## src/rtl/cmd_arbiter.sv

```systemverilog
// Two-requester arbiter feeding the DDR command FIFO. A write burst locks the grant to its owner.
// Define CMD_ARB_FIXED_PRIO_EN to resolve IDLE ties to requester 0 instead of round-robin.
module cmd_arbiter (
    input  logic         clk,
    input  logic         rstn,
    input  logic         s0_valid,
    output logic         s0_ready,
    input  logic         s0_cmd_type,
    input  logic [26:0]  s0_addr,
    input  logic [5:0]   s0_burst_cnt,
    input  logic [127:0] s0_wt_data,
    input  logic [15:0]  s0_wt_mask,
    input  logic         s1_valid,
    output logic         s1_ready,
    input  logic         s1_cmd_type,
    input  logic [26:0]  s1_addr,
    input  logic [5:0]   s1_burst_cnt,
    input  logic [127:0] s1_wt_data,
    input  logic [15:0]  s1_wt_mask,
    output logic         io_push_valid,
    input  logic         io_push_ready,
    output logic         io_push_cmd_type,
    output logic [26:0]  io_push_addr,
    output logic [5:0]   io_push_burst_cnt,
    output logic [127:0] io_push_wt_data,
    output logic [15:0]  io_push_wt_mask,
    output logic         grant_id
);
    typedef enum logic {IDLE, LOCK} state_t;

    state_t       state, state_nxt;
    logic [5:0]   cnt, cnt_nxt;
    logic         owner, owner_nxt;
    logic         gnt, any_vld, accept, can_load;
    logic         sel_type;
    logic [26:0]  sel_addr;
    logic [5:0]   sel_bc;
    logic [127:0] sel_data;
    logic [15:0]  sel_mask;
`ifndef CMD_ARB_FIXED_PRIO_EN
    logic         last_grant, last_grant_nxt;
`endif

    assign can_load = !io_push_valid || io_push_ready;

    assign sel_type = gnt ? s1_cmd_type  : s0_cmd_type;
    assign sel_addr = gnt ? s1_addr      : s0_addr;
    assign sel_bc   = gnt ? s1_burst_cnt : s0_burst_cnt;
    assign sel_data = gnt ? s1_wt_data   : s0_wt_data;
    assign sel_mask = gnt ? s1_wt_mask   : s0_wt_mask;

    // Reset gates the handshake so no beat is taken while rstn is low.
    assign s0_ready = accept && !gnt;
    assign s1_ready = accept && gnt;

    always_comb begin
        state_nxt = state;
        cnt_nxt   = cnt;
        owner_nxt = owner;
        gnt       = 1'b0;
        any_vld   = 1'b0;
`ifndef CMD_ARB_FIXED_PRIO_EN
        last_grant_nxt = last_grant;
`endif
        if (state == LOCK) begin
            gnt     = owner;
            any_vld = owner ? s1_valid : s0_valid;
        end else begin
            any_vld = s0_valid || s1_valid;
            if (s0_valid && s1_valid) begin
`ifdef CMD_ARB_FIXED_PRIO_EN
                gnt = 1'b0;
`else
                gnt = ~last_grant;
`endif
            end else begin
                gnt = s1_valid;
            end
        end
        accept = any_vld && can_load && rstn;
        if (accept) begin
            if (state == IDLE) begin
                // burst_cnt 0 and 1 are both single-beat, so only >1 locks
                if (sel_type && (sel_bc > 6'd1)) begin
                    cnt_nxt   = sel_bc - 6'd1;
                    owner_nxt = gnt;
                    state_nxt = LOCK;
                end else begin
`ifndef CMD_ARB_FIXED_PRIO_EN
                    last_grant_nxt = gnt;
`endif
                end
            end else begin
                cnt_nxt = cnt - 6'd1;
                if (cnt == 6'd1) begin
                    state_nxt = IDLE;
`ifndef CMD_ARB_FIXED_PRIO_EN
                    last_grant_nxt = owner;
`endif
                end
            end
        end
    end

    always_ff @(posedge clk or negedge rstn) begin
        if (!rstn) begin
            state <= IDLE;
            cnt   <= 6'd0;
            owner <= 1'b0;
`ifndef CMD_ARB_FIXED_PRIO_EN
            last_grant <= 1'b1;
`endif
        end else begin
            state <= state_nxt;
            cnt   <= cnt_nxt;
            owner <= owner_nxt;
`ifndef CMD_ARB_FIXED_PRIO_EN
            last_grant <= last_grant_nxt;
`endif
        end
    end

    always_ff @(posedge clk or negedge rstn) begin
        if (!rstn) begin
            io_push_valid     <= 1'b0;
            io_push_cmd_type  <= 1'b0;
            io_push_addr      <= 27'd0;
            io_push_burst_cnt <= 6'd0;
            io_push_wt_data   <= 128'd0;
            io_push_wt_mask   <= 16'd0;
            grant_id          <= 1'b0;
        end else if (can_load) begin
            io_push_valid <= accept;
            if (accept) begin
                io_push_cmd_type  <= sel_type;
                io_push_addr      <= sel_addr;
                io_push_burst_cnt <= sel_bc;
                io_push_wt_data   <= sel_data;
                io_push_wt_mask   <= sel_mask;
                grant_id          <= gnt;
            end
        end
    end
endmodule

```

## config.mk

```make
export PLATFORM = ihp-sg13g2
export DESIGN_NAME = cmd_arbiter
export DESIGN_NICKNAME = d
export VERILOG_FILES = /design/src/rtl/cmd_arbiter.sv
export SDC_FILE = /design/constraint.sdc
export NUM_CORES = 1
export LEC_CHECK = 0
export BUFFER_PORTS_ARGS = -buffer_cell sg13g2_buf_4
export CAP_MARGIN = 20
export CORE_UTILIZATION = 52
export DETAILED_ROUTE_END_ITERATION = 10
export GPL_TIMING_DRIVEN = 0
export HOLD_SLACK_MARGIN = 0.15
export PLACE_DENSITY = 0.95
export SYNTH_ARGS = -nofsm -noshare
export SYNTH_HDL_FRONTEND = slang
export SYNTH_SLANG_ARGS = --single-unit
```

## constraint.sdc

```tcl
create_clock -name clk -period 3.8 [get_ports clk]
set_clock_uncertainty 0.2 [all_clocks]
set_input_delay 0.19 -clock clk [delete_from_list [all_inputs] [get_ports clk]]
set_output_delay 0.19 -clock clk [all_outputs]
set_load 0.03 [all_outputs]
```

==> results of run 1 <==
kinds of logic after synthesis:
family,share of synthesized area
multiplexers,0.365
flip-flops,0.517
AO/OA/AOI/OAI,0.0168
XOR/XNOR,0.00486
buffers and inverters,0.0605
AND/OR/NAND/NOR,0.0356
through the flow:
step	hold slack, ns	worst slack, ns
after floorplan	0.0870	2.44
after CTS	-0.0828	0.711
after detailed placement	0.0969	0.703
after global placement	0.0767	1.26
==> impl_metrics.py, run 1 <==
metrics = {
    "outcome": {
        "status": "stopped before the end",
        "haltStage": "5_1_grt",
        "error": "[ERROR DPL-0038] Utilization greater than 100%, impossible to legalize",
    },
    "clocking": {
        "clock_path_buffers": 3,
        "cts_root_buf": "buf_8",
        "cts_buffers": 49,
        "cts.hold.buffers_added": 278,
        "cts-resized-gates": 0,
        "clock_sinks": 189,
        "ctsHtreeMaxLevel": 5,
        "post_cts.repair.setup_buffers": 0,
    },
    "yosys": {
        "synthesis.instances": 716,
        "syn_nets": 1077,
        "synth.top_cell.area_share": 0.517,
        "synth-seq-area-share": 0.517,
        "synth_area_um2": 17900,
        "ys_top_cells_by_count": "mux2_1 (361), dfrbpq_1 (189), buf_8 (32), a21oi_1 (13)",
        "synth-seq-cells": 189,
        "yosysUniqueCellTypes": 32,
        "ys_top_cells_by_area": "dfrbpq_1 (52%), mux2_1 (37%), buf_8 (4.2%), buf_4 (0.81%), a21oi_1 (0.66%)",
        "yosysTopAreaCell": "dfrbpq_1",
        "synth_area_per_cell_um2": 25.0,
        "synth_most_common_cell": "mux2_1",
        "synth_ff_type": "dfrbpq_1",
        "ys_warn_count": 1,
    },
    "floorplanning": {
        "die_x_um": 221,
        "die_y_um": 221,
        "io_pins": 543,
        "rows": 48,
        "start_util": 0.533,
    },
    "placement": {
        "hpwl_um": 44800,
        "dpl_cell_area_um2": 26300,
        "gp_congestion": 0.668,
        "dpl.cell_count": 1331,
        "port_buffers": 539,
    },
    "global_routing": {
        "grt_max_degree": 17,
    },
}
==> run 2, diff against run 1 <==
- CORE_UTILIZATION: 52 -> 40
- HOLD_SLACK_MARGIN: 0.15 -> unset
- PLACE_DENSITY: 0.95 -> unset
- PLACE_DENSITY_LB_ADDON: unset -> 0.15
==> run 2 against run 1 <==
Effect of this change:
- the flow now finishes, with violations (max-fanout violations)
- synthesized area unchanged
- synthesized cell count did not move
==> impl_metrics.py, run 2 <==
metrics = {
    "critical_path": {
        "crit_fanout": 8,
        "cp-end-kind": "flip-flop",
        "crit_path_cell_trace": "buf_4, buf_1, buf_1, buf_1, buf_1, inv_1, a221oi_1, buf_2, and2_1, buf_8, buf_1, buf_16, buf_1, buf_8, buf_1, mux2_1",
        "critPathKind": "in -> reg",
        "cp-start-kind": "primary input",
        "slowest_stage": "buf_1",
        "crit_top_cell": "buf_1",
        "required_ns": 3.85,
        "r2r-start": "state",
        "critPathMaxStageDelay_ns": 0.34,
        "crit_buf_inv": 13,
        "rr_endpoint": "io_push_wt_data[85]",
        "r2r_slack_ns": 1.29,
        "critPathArrivalTime_ns": 3.07,
        "critPathTopFamily": "buffers and inverters",
        "r2r_cells": 10,
    },
    "yosys": {
        "synth_area_um2": 17900,
        "synth_xor_xnor_area_share": 0.00486,
        "synth.top_cell.area_share": 0.517,
        "syn_nets": 1077,
        "synth_comb_area_leader": "multiplexers",
        "synth_ff_type": "dfrbpq_1",
        "ys_top_cells_by_area": "dfrbpq_1 (52%), mux2_1 (37%), buf_8 (4.2%), buf_4 (0.81%), a21oi_1 (0.66%)",
        "synth-seq-area-share": 0.517,
        "synth-seq-cells": 189,
        "synth_compound_area_frac": 0.0168,
        "yosysUniqueCellTypes": 32,
        "ys_warn_count": 1,
        "synth-simple-area-share": 0.0356,
        "synth_area_per_cell_um2": 25.0,
        "synth_mux_area_frac": 0.365,
        "ys_top_cells_by_count": "mux2_1 (361), dfrbpq_1 (189), buf_8 (32), a21oi_1 (13)",
        "yosysTopAreaCell": "dfrbpq_1",
        "synthesis.instances": 716,
        "synth_most_common_cell": "mux2_1",
    },
    "floorplanning": {
        "core_um2": 43900,
        "io_pins": 543,
        "rows": 55,
        "die_y_um": 247,
        "dieArea_um2": 60800,
        "start_util": 0.408,
        "tapCellCount": 0,
        "die_x_um": 247,
    },
    "clocking": {
        "clk_pin_slew_ns": 0.03,
        "ctsHtreeMaxLevel": 5,
        "insertion_delay_ns": 0.37,
        "cts_root_buf": "buf_8",
        "post_cts.repair.setup_buffers": 0,
        "clock_path_buffers": 3,
        "cts_tree": "done",
        "cts_buffers": 49,
        "clock_sinks": 189,
    },
    "routing": {
        "post_drt_wl_per_cell_um": 36.7,
        "wl_metal4_um": 1620,
        "drcViolationCount": 0,
        "drtAntennaViolNets": 0,
        "vias": 9809,
        "wl_um": 64000,
        "drt-pass1-iter-count": 4,
        "wl_metal3_um": 27300,
        "via_per_inst": 5.63,
        "drt-initial-drc-count": 611,
        "wl_metal2_um": 35100,
    },
    "layout": {
        "fillers": 1478,
        "syn2layout_area_growth_pct": 88.0,
        "regArea_um2": 9260,
        "num_antenna_cells": 0,
        "final_layout_size_suffix_gt1_frac": 0.367,
        "final_common_cell": "buf_4",
        "multiInputGateArea_um2": 7580,
        "largest_register_ffs": 128,
        "final_nets": 2103,
        "final_cell_mix": "buf_4 (549), mux2_1 (361), dlygate4sd3_1 (359)",
        "final_core_util": 0.767,
        "final_area_um2": 33700,
        "largest_register": "io_push_wt_data",
        "reg.largest.list": "io_push_wt_data x128, io_push_addr x27, io_push_wt_mask x16",
    },
    "pwr": {
        "p_leak_nw": 1110,
        "p_total_w": 0.00975,
        "vdd_drop_max_mv": 12.2,
        "power_density_nw_per_um2": 290,
    },
    "placement": {
        "port_buffers": 539,
        "dpl_cell_area_um2": 26300,
        "hpwl_um": 43200,
        "gp_congestion": 0.644,
    },
    "outcome": {
        "status": "finished, violations left",
        "violations": "max-fanout violations",
    },
    "global_routing": {
        "grt_pass1_wl_um": 84300,
        "grtUsageTotal": 0.124,
        "antenna_found_initial": 0,
        "grt_max_degree": 17,
        "grt_remaining_overflow": 0,
        "grt_pass1_vias": 10200,
    },
    "timing": {
        "timing.final.crit_share": 0.794,
        "max_freq_mhz": 332,
        "rsz0062_at_grt": "false",
        "finalSetupTns_ns": 0,
        "period_needed_ns": 3.02,
        "hold_violations": 0,
        "drv_slew": 0,
        "drv_fanout": 1,
        "max-slew-margin-rel": 0.830,
        "holdWs_ns": 0.0502,
        "tightest_slew_ns": 0.426,
        "setup_viol": 0,
    },
    "hold_path": {
        "min_path_type": "in -> reg",
        "min_from": "s0_burst_cnt[0]",
        "hold_depth": 3,
        "hold_path_end": "io_push_burst_cnt[0]",
    },
    "job": {
        "cap_violations": 0,
    },
}
run 2: cell counts after synthesis:
No cell type changed its count.
run 2: cells by family after synthesis:
kind of cell / after synthesis
DFF: 189
muxes: 361
buffers and inverters: 64
AOI/OAI and AO/OA: 31
and+or+nand+nor: 65
xor gates and xnor gates: 6
run 2: cell type report:
type | count | area share
Buffer | 52 | 0.0303
Clock buffer | 49 | 0.0447
Clock inverter | 3 | 0.000485
Inverter | 12 | 0.00194
Multi-Input combinational cell | 463 | 0.225
Sequential cell | 189 | 0.275
Timing Repair Buffer | 975 | 0.423
run 2: worst max-delay path by stage:
stage / slack (ns) / from / end / cells after the start
floorplan: 2.44 / io_push_valid / io_push_wt_data[100] / 7
global placement: 1.15 / rstn / io_push_wt_data[75] / 9
detailed placement: 0.33 / rstn / io_push_wt_data[69] / 16
CTS: 0.71 / rstn / io_push_wt_data[69] / 16
global route: 0.53 / rstn / io_push_wt_data[77] / 16
finish: 0.78 / rstn / io_push_wt_data[72] / 16
run 2: power breakdown:
part / internal, W / switching [W]
Clock: 0.00125 / 0.000641
Combinational: 0.00213 / 0.00166
Sequential: 0.00375 / 0.000324
run 2: what timing repair did:
item                                   4_1_cts  5_1_grt
gates resized for setup                      0        0
endpoints found under the hold margin      180       41
hold buffers                               278       81
run 2: metal layers:
layer,GRT usage,up-vias,share of wire
Metal1,-,4800,-
Metal2,0.307,4774,0.55
Metal3,0.199,233,0.43
Metal4,0.00107,2,0.025
Metal5,0,-,0.00034
run 2: metrics by stage:
| step | setup WS, ns | cells |
|---|---|---|
| after global placement | 1.15 | 1255 |
| after detailed placement | 0.327 | 1332 |
| after global routing | 0.528 | 1743 |
| after floorplan | 2.44 | 716 |
| after CTS | 0.706 | 1662 |
| final | 0.784 | 1743 |
run 2: worst reg2reg max path: cells and delay by family (launching register included):
kind | cells | stage delay (ns)
buffers and inverters | 6 | 1.37
multiplexers | 2 | 0.36
flip-flops | 1 | 0.20
AO/OA/AOI/OAI | 1 | 0.16
AND/OR/NAND/NOR | 1 | 0.11
Note: power is estimated with default switching activity, not from simulation.
